[src/rtl/dcls_err_manager_if.sv]
`default_nettype none
// ============================================================================
// Module      : dcls_err_manager_if
// Description : Control/status bundle between a DCLS comparator host and
//               the dcls_err_manager. The master drives enable, requests
//               and comparator flags; the slave returns comparator controls
//               and status flags.
// Revision    : 1.0 - initial release
// ============================================================================
interface dcls_err_manager_if;
    logic EN;
    logic BIST_REQ;
    logic FAULT_CLR;
    logic ERR_DCLS;
    logic ERR_DCLS_B;
    logic ENERR_DCLS;
    logic FIERR_DCLS;
    logic BIST_BUSY;
    logic BIST_DONE;
    logic BIST_PASS;
    logic FAULT;
    logic PAIR_ERR;

    modport master (
        output EN, BIST_REQ, FAULT_CLR, ERR_DCLS, ERR_DCLS_B,
        input  ENERR_DCLS, FIERR_DCLS, BIST_BUSY, BIST_DONE, BIST_PASS,
               FAULT, PAIR_ERR
    );

    modport slave (
        input  EN, BIST_REQ, FAULT_CLR, ERR_DCLS, ERR_DCLS_B,
        output ENERR_DCLS, FIERR_DCLS, BIST_BUSY, BIST_DONE, BIST_PASS,
               FAULT, PAIR_ERR
    );
endinterface
`default_nettype wire

[src/rtl/dcls_err_manager.sv]
`default_nettype none
// ============================================================================
// Module      : dcls_err_manager
// Description : Error manager for a dual-core lockstep comparator. Sequences
//               comparator enable, pipeline flush, fault monitoring and
//               fault-injection self-test; keeps sticky FAULT / PAIR_ERR.
//               Optional macro DCLS_ERR_MANAGER_PERIODIC_BIST_EN adds a
//               periodic auto self-test timer (BIST_PERIOD cycles).
// Revision    : 1.0 - initial release
// ============================================================================
module dcls_err_manager #(
    parameter int DATA_WIDTH  = 32,
    parameter int PIPE_LAT    = 1,
    parameter int BIST_PERIOD = 65536
) (
    input  logic               CLK,
    input  logic               RESET,
    dcls_err_manager_if.slave  bus
);
    localparam int c_CLR_CYCLES  = PIPE_LAT + 2;
    localparam int c_BIST_CYCLES = 2 * DATA_WIDTH + PIPE_LAT + 2;
    localparam int c_CNT_MAX     = (c_BIST_CYCLES > c_CLR_CYCLES) ? c_BIST_CYCLES : c_CLR_CYCLES;
    localparam int c_CNT_W       = $clog2(c_CNT_MAX + 1);
    localparam logic [c_CNT_W-1:0] c_CLR_LOAD  = c_CNT_W'(c_CLR_CYCLES);
    localparam logic [c_CNT_W-1:0] c_BIST_LOAD = c_CNT_W'(c_BIST_CYCLES);
    localparam logic [c_CNT_W-1:0] c_CNT_ONE   = c_CNT_W'(1);

    // Reject configurations that would make the counters meaningless.
    if (PIPE_LAT < 1 || DATA_WIDTH < 1 || BIST_PERIOD < 1) begin : g_param_check
        $error("dcls_err_manager: PIPE_LAT, DATA_WIDTH and BIST_PERIOD must be >= 1");
    end

    typedef enum logic [1:0] {
        S_IDLE     = 2'd0,
        S_CLEAR    = 2'd1,
        S_MONITOR  = 2'd2,
        S_BIST_RUN = 2'd3
    } t_state;

    t_state              r_state;
    t_state              w_state_nxt;
    logic [c_CNT_W-1:0]  r_cnt;
    logic [c_CNT_W-1:0]  w_cnt_nxt;
    logic                r_fault;
    logic                w_fault_nxt;
    logic                r_pass;
    logic                w_pass_nxt;
    logic                w_done_nxt;
    logic                r_done;
    logic                r_enerr;
    logic                r_fierr;
    logic                r_busy;
    logic                r_pair_prev;
    logic                r_pair_err;
    logic                w_err_sample;
    logic                w_pair_eq;
    logic                w_auto_bist;
    logic                w_bist_start;

    // A genuine mismatch: active-high flag set and its complement cleared.
    assign w_err_sample = bus.ERR_DCLS & ~bus.ERR_DCLS_B;
    assign w_pair_eq    = (bus.ERR_DCLS == bus.ERR_DCLS_B);
    assign w_bist_start = bus.BIST_REQ | w_auto_bist;

`ifdef DCLS_ERR_MANAGER_PERIODIC_BIST_EN
    localparam int c_TMR_W = $clog2(BIST_PERIOD + 1);
    localparam logic [c_TMR_W-1:0] c_TMR_LAST = c_TMR_W'(BIST_PERIOD - 1);
    logic [c_TMR_W-1:0] r_timer;

    assign w_auto_bist = (r_state == S_MONITOR) && (r_timer == c_TMR_LAST);

    // Auto self-test timer: counts only while staying in MONITOR.
    always_ff @(posedge CLK or posedge RESET) begin
        if (RESET)
            r_timer <= '0;
        else if (r_state != S_MONITOR || w_state_nxt != S_MONITOR)
            r_timer <= '0;
        else
            r_timer <= r_timer + 1'b1;
    end
`else
    assign w_auto_bist = 1'b0;
`endif

    // State, counter and sticky result registers.
    always_ff @(posedge CLK or posedge RESET) begin
        if (RESET) begin
            r_state <= S_IDLE;
            r_cnt   <= '0;
            r_fault <= 1'b0;
            r_pass  <= 1'b0;
        end else begin
            r_state <= w_state_nxt;
            r_cnt   <= w_cnt_nxt;
            r_fault <= w_fault_nxt;
            r_pass  <= w_pass_nxt;
        end
    end

    // Next-state logic; EN low overrides every other transition.
    always_comb begin
        w_state_nxt = r_state;
        w_cnt_nxt   = r_cnt;
        w_fault_nxt = r_fault;
        w_pass_nxt  = r_pass;
        w_done_nxt  = 1'b0;
        if (!bus.EN) begin
            w_state_nxt = S_IDLE;
            w_cnt_nxt   = '0;
        end else begin
            case (r_state)
                S_IDLE: begin
                    w_state_nxt = S_CLEAR;
                    w_cnt_nxt   = c_CLR_LOAD;
                end
                S_CLEAR: begin
                    // <= 1 also catches a zero count so the counter never wraps.
                    if (r_cnt <= c_CNT_ONE) begin
                        w_state_nxt = S_MONITOR;
                        w_cnt_nxt   = '0;
                    end else begin
                        w_cnt_nxt = r_cnt - 1'b1;
                    end
                end
                S_MONITOR: begin
                    if (w_bist_start) begin
                        w_state_nxt = S_BIST_RUN;
                        w_cnt_nxt   = c_BIST_LOAD;
                        w_fault_nxt = r_fault | w_err_sample;
                    end else if (bus.FAULT_CLR) begin
                        w_state_nxt = S_CLEAR;
                        w_cnt_nxt   = c_CLR_LOAD;
                        w_fault_nxt = 1'b0;
                    end else begin
                        w_fault_nxt = r_fault | w_err_sample;
                    end
                end
                S_BIST_RUN: begin
                    if (r_cnt <= c_CNT_ONE) begin
                        w_state_nxt = S_CLEAR;
                        w_cnt_nxt   = c_CLR_LOAD;
                        w_pass_nxt  = w_err_sample;
                        w_done_nxt  = 1'b1;
                    end else begin
                        w_cnt_nxt = r_cnt - 1'b1;
                    end
                end
                default: begin
                    w_state_nxt = S_IDLE;
                    w_cnt_nxt   = '0;
                end
            endcase
        end
    end

    // Registered output decode taken from the next state so outputs align with it.
    always_ff @(posedge CLK or posedge RESET) begin
        if (RESET) begin
            r_enerr <= 1'b0;
            r_fierr <= 1'b0;
            r_busy  <= 1'b0;
            r_done  <= 1'b0;
        end else begin
            r_enerr <= (w_state_nxt == S_MONITOR) || (w_state_nxt == S_BIST_RUN);
            r_fierr <= (w_state_nxt == S_BIST_RUN);
            r_busy  <= (w_state_nxt == S_BIST_RUN);
            r_done  <= w_done_nxt;
        end
    end

    // Pair-consistency monitor: two consecutive equal samples latch PAIR_ERR.
    always_ff @(posedge CLK or posedge RESET) begin
        if (RESET) begin
            r_pair_prev <= 1'b0;
            r_pair_err  <= 1'b0;
        end else begin
            r_pair_prev <= w_pair_eq;
            r_pair_err  <= r_pair_err | (r_pair_prev & w_pair_eq);
        end
    end

    assign bus.ENERR_DCLS = r_enerr;
    assign bus.FIERR_DCLS = r_fierr;
    assign bus.BIST_BUSY  = r_busy;
    assign bus.BIST_DONE  = r_done;
    assign bus.BIST_PASS  = r_pass;
    assign bus.FAULT      = r_fault;
    assign bus.PAIR_ERR   = r_pair_err;

endmodule
`default_nettype wire

[src/flat_wrapper.sv]
// flat-port wrapper written by rule: the top's interface ports become plain ports
module dcls_err_manager_flat 
#(
    parameter int DATA_WIDTH  = 32,
    parameter int PIPE_LAT    = 1,
    parameter int BIST_PERIOD = 65536
)
  (CLK, RESET, bus_EN, bus_BIST_REQ, bus_FAULT_CLR, bus_ERR_DCLS, bus_ERR_DCLS_B, bus_ENERR_DCLS, bus_FIERR_DCLS, bus_BIST_BUSY, bus_BIST_DONE, bus_BIST_PASS, bus_FAULT, bus_PAIR_ERR);
  dcls_err_manager_if bus_i ();
  input  logic CLK;
  input  logic RESET;
  input wire logic [$bits(bus_i.EN)-1:0] bus_EN;
  input wire logic [$bits(bus_i.BIST_REQ)-1:0] bus_BIST_REQ;
  input wire logic [$bits(bus_i.FAULT_CLR)-1:0] bus_FAULT_CLR;
  input wire logic [$bits(bus_i.ERR_DCLS)-1:0] bus_ERR_DCLS;
  input wire logic [$bits(bus_i.ERR_DCLS_B)-1:0] bus_ERR_DCLS_B;
  output wire logic [$bits(bus_i.ENERR_DCLS)-1:0] bus_ENERR_DCLS;
  output wire logic [$bits(bus_i.FIERR_DCLS)-1:0] bus_FIERR_DCLS;
  output wire logic [$bits(bus_i.BIST_BUSY)-1:0] bus_BIST_BUSY;
  output wire logic [$bits(bus_i.BIST_DONE)-1:0] bus_BIST_DONE;
  output wire logic [$bits(bus_i.BIST_PASS)-1:0] bus_BIST_PASS;
  output wire logic [$bits(bus_i.FAULT)-1:0] bus_FAULT;
  output wire logic [$bits(bus_i.PAIR_ERR)-1:0] bus_PAIR_ERR;
  assign bus_i.EN = bus_EN;
  assign bus_i.BIST_REQ = bus_BIST_REQ;
  assign bus_i.FAULT_CLR = bus_FAULT_CLR;
  assign bus_i.ERR_DCLS = bus_ERR_DCLS;
  assign bus_i.ERR_DCLS_B = bus_ERR_DCLS_B;
  assign bus_ENERR_DCLS = bus_i.ENERR_DCLS;
  assign bus_FIERR_DCLS = bus_i.FIERR_DCLS;
  assign bus_BIST_BUSY = bus_i.BIST_BUSY;
  assign bus_BIST_DONE = bus_i.BIST_DONE;
  assign bus_BIST_PASS = bus_i.BIST_PASS;
  assign bus_FAULT = bus_i.FAULT;
  assign bus_PAIR_ERR = bus_i.PAIR_ERR;
  dcls_err_manager #(.DATA_WIDTH(DATA_WIDTH), .PIPE_LAT(PIPE_LAT), .BIST_PERIOD(BIST_PERIOD)) u_core (.CLK(CLK), .RESET(RESET), .bus(bus_i));
endmodule
[config.mk]
export PLATFORM = asap7
export DESIGN_NAME = dcls_err_manager_flat
export DESIGN_NICKNAME = d
export VERILOG_FILES = /design/src/rtl/dcls_err_manager_if.sv /design/src/rtl/dcls_err_manager.sv /design/src/flat_wrapper.sv
export SDC_FILE = /design/constraint.sdc
export NUM_CORES = 1
export LEC_CHECK = 0
export ABC_AREA = 1
export BUFFER_PORTS_ARGS = -buffer_cell BUFx3_ASAP7_75t_R
export CORE_MARGIN = 1
export CORE_UTILIZATION = 55
export CORNER = TC
export CTS_CLUSTER_DIAMETER = 8
export CTS_CLUSTER_SIZE = 14
export DETAILED_ROUTE_END_ITERATION = 8
export HOLD_SLACK_MARGIN = 12.0
export PLACE_DENSITY = 0.78
export SYNTH_ARGS = -nofsm -noshare
export SYNTH_HDL_FRONTEND = slang
export SYNTH_SLANG_ARGS = --single-unit
export TNS_END_PERCENT = 50
[constraint.sdc]
# times in ps, capacitances in fF
create_clock -name CLK -period 295 [get_ports CLK]
set_clock_uncertainty 10 [all_clocks]
set_input_delay 29.5 -clock CLK [delete_from_list [all_inputs] [get_ports CLK]]
set_output_delay 29.5 -clock CLK [all_outputs]
set_load 3 [all_outputs]
==> out/summary.txt, run 1 <==
Status - finished, final reports clean
GPL Wtd Cong - 0.4772
Area grow syn2layout - 23.36%
DR vias - 918
Most frequent cells in the layout - INVx1 (19), DFFASRHQNx1 (15), TIEHIx1 (15)
Combinational Power Share - 0.585
Initial DRC count - 9
Netlist cell types - 22
Register bank with the most flops - u_core.r_cnt
Power Density - 17440 mW/mm^2
Ant. Diodes - 0
Unrepaired setup endpoints after global routing - no
Site Rows - 18
Most common cell after layout, fill and taps aside - INVx1
Max cap viols - 0
Clock latency on the worst-skew pair - 44 ps
Drt first pass iters - 2
CORE AREA - 24.41 um^2
Vias per cell - 5.276
Internal power - 0.0001570 W
Crit-path max FO - 6
Startpoint type of the worst setup path - register
Crit. End Element - register
R2R Setup Slk - 58 ps
Yosys reg bits - 15
DIE HEIGHT - 7.086 um
First-pass GRT wire length - 375 um
Final #Nets - 146
Pin count of the biggest net entering global routing - 16
Slew headroom - 0.6089
Fin. max-slew vios - 0
CTS sink count - 15
Drt wl/cell - 1.184 um
Critical path arrival - 253 ps
Setup Slack @ Placement - 58.71 ps
I/O pins - 14
HP Class - primary input to asynchronous set/reset pin
CTS tree - built
DRC violations left - 0
Placed insts - 164
Die Width - 7.086 um
Highest clock rate - 4221 MHz
Critical R2R Launch - u_core.r_cnt[3]
Fin crit period - 236.9 ps
Die area - 50.21 um^2
Asr flop ratio synth - 1.000
Sequential power share - 0.306
Mean post-synth cell area - 0.1382 um^2
Min setup slack post-route - 58.08 ps
Clock-pin slew on the worst setup and hold paths - 30 ps
Final antenna-violating net count - 0
I/O Buffers - 13
HPWL after DPL - 171.4 um
Hold WS - 15.33 ps
Total CTS buffers - 3
Slew @ Worst Pin - 125.1 ps
Proportion of layout cells with a drive suffix above 1 - 0.3116
Fin Setup TNS - 0 ps
Non-filler cells, final - 174
Initial Utilization - 0.5830
Clk pwr share - 0.109
Fin. Hold Viols - 0
Peak supply drop - 7.433 mV
CTS H-tree depth - 1
P_leak - 11.78 nW
Net Sw Frac - 0.4871
Critical Path RT - 311 ps
Critical Path Source - u_core.r_cnt[3]
Vias in the first global route - 937
Max FFs per register - 7
Final setup viols - 0
Psw - 0.0001491 W
Root Driver - BUFx2
Sequential area share after synthesis - 0.3996
Clk buf depth - 2
GRT overflow - 0
Yosys warnings - 1
Period utilization - 0.8031
Top FF cell, synth - DFFASRHQNx1
Synthesized cell area - 14.23 um^2
GR Util All Layers - 0.05828
Worst Path Class, Setup - register to register
Routed WL - 206 um
Total power draw - 0.0003061 W
Synth Instances - 103
[worst max-delay path: stages, from the launching register on]
cell         delay (ps)
DFFASRHQNx1          86
NAND2x2              25
NOR2x2               25
NAND2x2              27
OAI21x1              26
OAI21x1              18
[cell families after synthesis]
logic type / after synthesis / share of synthesized area
and+or+nand+nor: 38 / 0.2828
buffers and inverters: 23 / 0.08299
AOI/OAI and AO/OA: 22 / 0.1865
DFF: 15 / 0.3996
xor gates and xnor gates: 4 / 0.04508
other: 1 / 0.003074
[worst paths after layout]
path	end	depth (start not counted)
max in group asynchronous	u_core.r_cnt[3]	3
min reg2reg	u_core.bus.PAIR_ERR	2
max	u_core.r_cnt[0]	5
min in group CLK	u_core.bus.FAULT	5
min	u_core.r_pair_prev	3
max reg2reg	u_core.r_cnt[0]	5
[power by group through the flow]
stage / clock network (W) / logic, W / registers [W]
finish: 0.0000333 / 0.000179 / 0.0000938
global route: 0.0000360 / 0.000188 / 0.0000955
CTS: 0.0000339 / 0.000180 / 0.0000941
detailed placement: 0 / 0.000178 / 0.0000957
global placement: 0 / 0.000176 / 0.0000955
floorplan: 0 / 0.000162 / 0.0000898
[layer usage]
layer | routed length (um) | track usage
M2 | 76 | 0.1214
M3 | 105 | 0.1210
M4 | 15 | 0.01753
M5 | 8 | 0.02474
M6 | 0 | 0
M7 | 0 | 0
[synth_stat cells, types with 2 or more instances]
| library cell | n | area (um^2) |
|---|---|---|
| OR3x1 | 6 | 0.5249 |
| INVx1 | 19 | 0.8311 |
| AOI21x1 | 9 | 1.050 |
| NAND2x2 | 6 | 0.8748 |
| AOI211x1 | 2 | 0.3499 |
| NAND2x1 | 4 | 0.3499 |
| OAI21x1 | 10 | 1.166 |
| AND2x2 | 4 | 0.3499 |
| NOR2x2 | 3 | 0.4374 |
| XNOR2x2 | 2 | 0.3208 |
| DFFASRHQNx1 | 15 | 5.686 |
| NOR2x1 | 12 | 1.050 |
| XOR2x2 | 2 | 0.3208 |
[timing repair]
item | 4_1_cts | 5_1_grt
gates resized for setup | 0 | 0
setup buffers | 0 | 0
hold buffers | 6 | 0
endpoints found under the hold margin | 20 | 0
[metrics by stage]
stage / util / area, um^2
3_5_place_dp: 0.6888 / 16.81
2_1_floorplan: - / 14.84
4_1_cts: 0.7192 / 17.55
5_1_grt: 0.7192 / 17.55
6_report: 0.7192 / 17.55
3_3_place_gp: 0.6888 / 16.81
[final cells by class]
class / instances / area (um^2)
Sequential cell: 15 / 5.686
Multi-Input combinational cell: 64 / 7.319
Clock inverter: 1 / 0.08748
Timing Repair Buffer: 19 / 1.575
Clock buffer: 3 / 0.2187
Inverter: 21 / 0.9623
Tie cell: 15 / 0.6561
Fill cell: 137 / 6.853
Tap cell: 36 / 1.050
Power figures use the tool's default switching activity.
==> run 2, diff against run 1 <==
clock period = 240 ps   (was 295 ps; I/O delays follow)
==> run 2 against run 1 <==
  * Highest routed layer unchanged
  * Combinational power is 35% higher
  * Critical path depth stayed put
  * Via count is 1.9% higher
  * Sequential cell count stayed put
  * Power is 32% higher
==> out/summary.txt, run 2 (synthesis gave the netlist of run 1 again) <==
Peak supply drop - 9.120 mV (+23%)
Routed WL - 217 um (+5.3%)
GRT overflow - 0 (unchanged)
I/O Buffers - 13 (unchanged)
R2R cell count - 5 (unchanged)
Most common cell after layout, fill and taps aside - INVx1
Worst Path Class, Setup - register to register
Vias per cell - 5.109 (-3.2%)
Area grow syn2layout - 29.30%
CTS sink count - 15 (unchanged)
Status - finished, final reports clean
Pin count of the biggest net entering global routing - 16 (unchanged)
Clock latency on the worst-skew pair - 44 ps (about the same)
Root Driver - BUFx2
Worst hold stages - 4
Max cap viols - 0 (unchanged)
Total CTS buffers - 3 (unchanged)
Initial Utilization - 0.5830 (unchanged)
Final setup viols - 0 (unchanged)
Hold-fix buffers, CTS - 9 (+3)
CTS tree - built
Max FFs per register - 7 (unchanged)
HP Class - primary input to register
Ant. Diodes - 0 (unchanged)
HPWL after DPL - 177.9 um (+3.8%)
Clock-pin slew on the worst setup and hold paths - 29 ps (about the same)
Crit path depth - 5 (unchanged)
Post-CTS Setup Bufs - 0 (unchanged)
Die area - 50.21 um^2 (unchanged)
Cell breakdown of the critical path - NAND2x2 > NOR2x2 > NAND2x2 > OAI21x1 > OAI21x1
Proportion of layout cells with a drive suffix above 1 - 0.3537 (+0.04215)
CORE AREA - 24.41 um^2 (unchanged)
Slew @ Worst Pin - 126.3 ps (+1.149 ps)
Max incr delay on CP - 78 ps (-7 ps)
Fin. max-slew vios - 0 (unchanged)
Drt first pass iters - 2 (unchanged)
CTS resizes - 0 (unchanged)
Site Rows - 18 (unchanged)
I/O pins - 14 (unchanged)
Drt wl/cell - 1.186 um (+0.16%)
Power Density - 21990 mW/mm^2 (+26%)
Clk buf depth - 2 (unchanged)
Initial DRC count - 13 (+4)
CTS H-tree depth - 1 (unchanged)
Die Width - 7.086 um (unchanged)
First-pass GRT wire length - 388 um (+3.5%)
Crit path max-delay cell type - DFFASRHQNx1
Period utilization - 0.9496 (+0.1464)
GR Util All Layers - 0.05973 (+0.001443)
Critical Path RT - 256 ps (-55 ps)
Slew headroom - 0.6053 (-0.003590)
DIE HEIGHT - 7.086 um (unchanged)
Fin Setup TNS - 0 ps (unchanged)
GPL Wtd Cong - 0.4804 (+0.67%)
Vias in the first global route - 977 (+4.3%)
Most frequent cells in the layout - INVx1 (19), BUFx3 (18), DFFASRHQNx1 (15), TIEHIx1 (15), BUFx2 (13)
WP buf/inv - 0 (unchanged)
Final antenna-violating net count - 0 (unchanged)
P_leak - 13.06 nW (+11%)
Crit path max-delay family - flip-flops
DRC violations left - 0 (unchanged)
Critical path arrival - 244 ps (-9 ps)
DR vias - 935 (+1.9%)
Unrepaired setup endpoints after global routing - no
Crit-path max FO - 6 (unchanged)
Startpoint type of the worst setup path - register
Crit. End Element - register
Fin. Hold Viols - 0 (unchanged)
Register bank with the most flops - u_core.r_cnt
Total power draw - 0.0004046 W (+32%)
Highest clock rate - 4388 MHz (+4.0%)
Fin crit period - 227.9 ps (-9.028 ps)
Final #Nets - 155 (+6.2%)
-- run 2: changes by cell type in the layout (fill, tap and decap cells not counted), sizes merged --
cell,previous run,this run
BUF,22,32
INV,22,21
-- run 2: power by group --
| group | switching [W] | internal (W) |
|---|---|---|
| Clock | 0.0000250 | 0.0000303 |
| Sequential | 0.0000209 | 0.0000878 |
| Combinational | 0.000139 | 0.000102 |
| Total | 0.000185 | 0.000220 |
-- run 2: metal layers --
metal / routed length, um / vias to the layer above / GRT usage / share of wire
M1: - / 389 / - / -
M2: 81 / 498 / 0.1328 / 0.37
M3: 112 / 39 / 0.1184 / 0.52
M4: 17 / 9 / 0.01836 / 0.078
M5: 6 / 0 / 0.02304 / 0.028
M6: 0 / 0 / 0 / 0
M7: 0 / - / 0 / 0
-- run 2: area by class of cell --
type                       instances  area (um^2)
multi-input combinational         64        7.319
fill                             121        6.007
sequential                        15        5.686
timing repair buffer              28        2.304
tap                               36        1.050
inverter                          21       0.9623
tie                               15       0.6561
clock buffer                       4       0.4228
-- run 2: final timing paths --
| check | startpoint | endpoint | slack, ps |
|---|---|---|---|
| worst max register to register | u_core.r_cnt[4] | u_core.r_cnt[1] | 12 |
| max in group asynchronous | RESET | u_core.r_cnt[6] | 165 |
| min in group asynchronous | RESET | u_core.bus.PAIR_ERR | 27 |
| worst min register to register | u_core.r_pair_prev | u_core.bus.PAIR_ERR | 57 |
| worst min-delay path | bus_EN | u_core.bus.ENERR_DCLS | 14 |
| worst max-delay path | u_core.r_cnt[4] | u_core.r_cnt[1] | 12 |
-- run 2: metrics by stage --
| stage | std cells | hold slack, ps | setup WS, ps | instance area [um^2] | util |
|---|---|---|---|---|---|
| 2_1_floorplan | 117 | 20.65 | 16.83 | 14.84 | - |
| 5_1_grt | 183 | 12.44 | 1.657 | 18.40 | 0.7539 |
| 3_3_place_gp | 169 | 45.17 | 14.98 | 17.25 | 0.7067 |
| 3_5_place_dp | 169 | 45.91 | 10.77 | 17.25 | 0.7067 |
| 6_report | 183 | 13.73 | 12.10 | 18.40 | 0.7539 |
| 4_1_cts | 182 | 12.25 | 11.96 | 18.33 | 0.7509 |
-- run 2: worst reg2reg max path: cells and delay by family, from the launching register on --
| kind | cells | stage delay [ps] |
|---|---|---|
| compound gates | 2 | 44 |
| flops | 1 | 78 |
| simple gates | 3 | 78 |
==> run 3, diff against run 2 <==
clock period = 260 ps   (was 240 ps; I/O delays follow)
==> run 3 against run 2 <==
  * Hold slack worse by 3.6 ps
  * Maximum frequency is 1.9% lower
  * Clock-buffer cell count is the same
  * Critical endpoint unchanged
==> out/summary.txt, run 3 (synthesis gave the netlist of run 1 again) <==
Status - finished, final reports clean
Final #Nets - 148 (-4.5%)
Final Cell Area - 17.83 um^2 (-3.1%)
CTS tree - built
Total CTS buffers - 3 (unchanged)
RR Endpoint - u_core.r_cnt[1]
Seq. cell area - 5.686 um^2 (unchanged)
Clk buf depth - 2 (unchanged)
Max cap viols - 0 (unchanged)
I/O Buffers - 13 (unchanged)
Slew headroom - 0.6049 (about the same)
DIE HEIGHT - 7.086 um (unchanged)
Initial Utilization - 0.5830 (unchanged)
Fin crit period - 232.4 ps (+4.508 ps)
I/O pins - 14 (unchanged)
Power Density - 20380 mW/mm^2 (-7.3%)
Proportion of layout cells with a drive suffix above 1 - 0.3214 (-0.03231)
GR Util All Layers - 0.06017 (+0.0004469)
CTS sink count - 15 (unchanged)
Fin. Hold Viols - 0 (unchanged)
Ant. Diodes - 0 (unchanged)
Internal power - 0.0001944 W (-12%)
Register bank with the most flops - u_core.r_cnt
Psw - 0.0001690 W (-8.5%)
Peak supply drop - 9.187 mV (+0.73%)
Drt wl/cell - 1.227 um (+3.5%)
Crit. End Element - register
Multi-input logic area - 7.319 um^2 (unchanged)
GRT overflow - 0 (unchanged)
Post-CTS Setup Bufs - 0 (unchanged)
Vias in the first global route - 946 (-3.2%)
Combinational Power Share - 0.570 (-0.025)
GPL Wtd Cong - 0.4781 (-0.48%)
Site Rows - 18 (unchanged)
Clock-pin slew on the worst setup and hold paths - 30 ps (+2 ps)
First-pass GRT wire length - 387 um (-0.26%)
Crit path capture - u_core.r_cnt[1]
P_leak - 12.16 nW (-6.9%)
DR vias - 917 (-1.9%)
Die area - 50.21 um^2 (unchanged)
Most common cell after layout, fill and taps aside - INVx1
Net Sw Frac - 0.4650 (+0.008663)
Fin Setup TNS - 0 ps (unchanged)
Startpoint type of the worst setup path - register
CTS resizes - 0 (unchanged)
Area grow syn2layout - 25.31%
CTS H-tree depth - 1 (unchanged)
Root Driver - BUFx2
Routed WL - 216 um (-0.46%)
Most frequent cells in the layout - INVx1 (19), DFFASRHQNx1 (15), TIEHIx1 (15)
Max FFs per register - 7 (unchanged)
Die Width - 7.086 um (unchanged)
HPWL after DPL - 176.2 um (-0.96%)
Worst Path Class, Setup - register to register
Vias per cell - 5.210 (+2.0%)
Hold-fix buffers, CTS - 6 (-3)
Setup Slack @ Placement - 25.12 ps (+14.35 ps)
Sequential power share - 0.289 (+0.020)
Unrepaired setup endpoints after global routing - no
Critical path arrival - 250 ps (+6 ps)
HP Class - primary input to asynchronous set/reset pin
Initial DRC count - 2 (-11)
Drt first pass iters - 2 (unchanged)
R2R cell count - 5 (unchanged)
Min setup slack post-route - 27.60 ps (+15.49 ps)
Period utilization - 0.8939 (-0.05571)
CORE AREA - 24.41 um^2 (unchanged)
Highest clock rate - 4303 MHz (-1.9%)
Crit-path max FO - 6 (unchanged)
Clock latency on the worst-skew pair - 45 ps (about the same)
Critical Path RT - 277 ps (+21 ps)
R2R Setup Slk - 28 ps (+15 ps)
Pin count of the biggest net entering global routing - 16 (unchanged)
Final setup viols - 0 (unchanged)
Critical Path Source - u_core.r_cnt[3]
Critical R2R Launch - u_core.r_cnt[3]
Cell area after placement - 16.90 um^2 (-2.0%)
Slew @ Worst Pin - 126.4 ps (+0.1268 ps)
Fillers - 130 (+7.4%)
DRC violations left - 0 (unchanged)
Final antenna-violating net count - 0 (unchanged)
Clk pwr share - 0.142 (+0.006)
Fin. max-slew vios - 0 (unchanged)
## run 3: cell types whose count changed in the layout (fill, tap and decap cells not counted)
cell   previous run  this run
BUFx2            13        10
BUFx3            18        14
## run 3: per-stage QoR
stage | std cells | hold slack, ps | utilization | total power [W]
3_3_place_gp | 165 | 46.99 | 0.6924 | 0.0003097
3_5_place_dp | 165 | 48.48 | 0.6924 | 0.0003124
4_1_cts | 175 | 12.37 | 0.7276 | 0.0003644
2_1_floorplan | 117 | 22.65 | - | 0.0002853
6_report | 176 | 10.10 | 0.7306 | 0.0003634
5_1_grt | 176 | 13.29 | 0.7306 | 0.0003781
## run 3: per-layer routing
metal / routed length [um] / track usage
M4: 12 / 0.01336
M7: 0 / 0
M3: 113 / 0.1298
M5: 8 / 0.02560
M6: 0 / 0
M2: 82 / 0.1237
## run 3: power groups by stage
stage                     Combinational, W  Clock [W]  Sequential, W
after global routing              0.000217  0.0000549       0.000106
after CTS                         0.000208  0.0000514       0.000105
after floorplan                   0.000183          0       0.000102
final                             0.000207  0.0000515       0.000105
after detailed placement          0.000206          0       0.000107
after global placement            0.000203          0       0.000106
## run 3: final cells by class
class | count | area share
tie cells | 15 | 0.03679
well taps | 36 | 0.05887
clock buffers | 4 | 0.02371
multi-input cells | 64 | 0.4105
inverters | 21 | 0.05397
repair buffers | 21 | 0.09730
flip-flops and latches | 15 | 0.3189
## run 3: worst min-delay path by stage
stage          cells after the start          from               endpoint
6_report                           3         RESET    u_core.bus.PAIR_ERR
3_3_place_gp                       2         RESET    u_core.bus.PAIR_ERR
2_1_floorplan                      2        bus_EN  u_core.bus.ENERR_DCLS
3_5_place_dp                       2         RESET    u_core.bus.PAIR_ERR
5_1_grt                            3         RESET    u_core.bus.PAIR_ERR
4_1_cts                            3  bus_ERR_DCLS     u_core.r_pair_prev
## run 3: worst max-delay path, stage by stage (launching register included)
cell and delay [ps]:
DFFASRHQNx1 85, NAND2x2 25, NOR2x2 25, NAND2x2 27, OAI21x1 24, OAI21x1 18
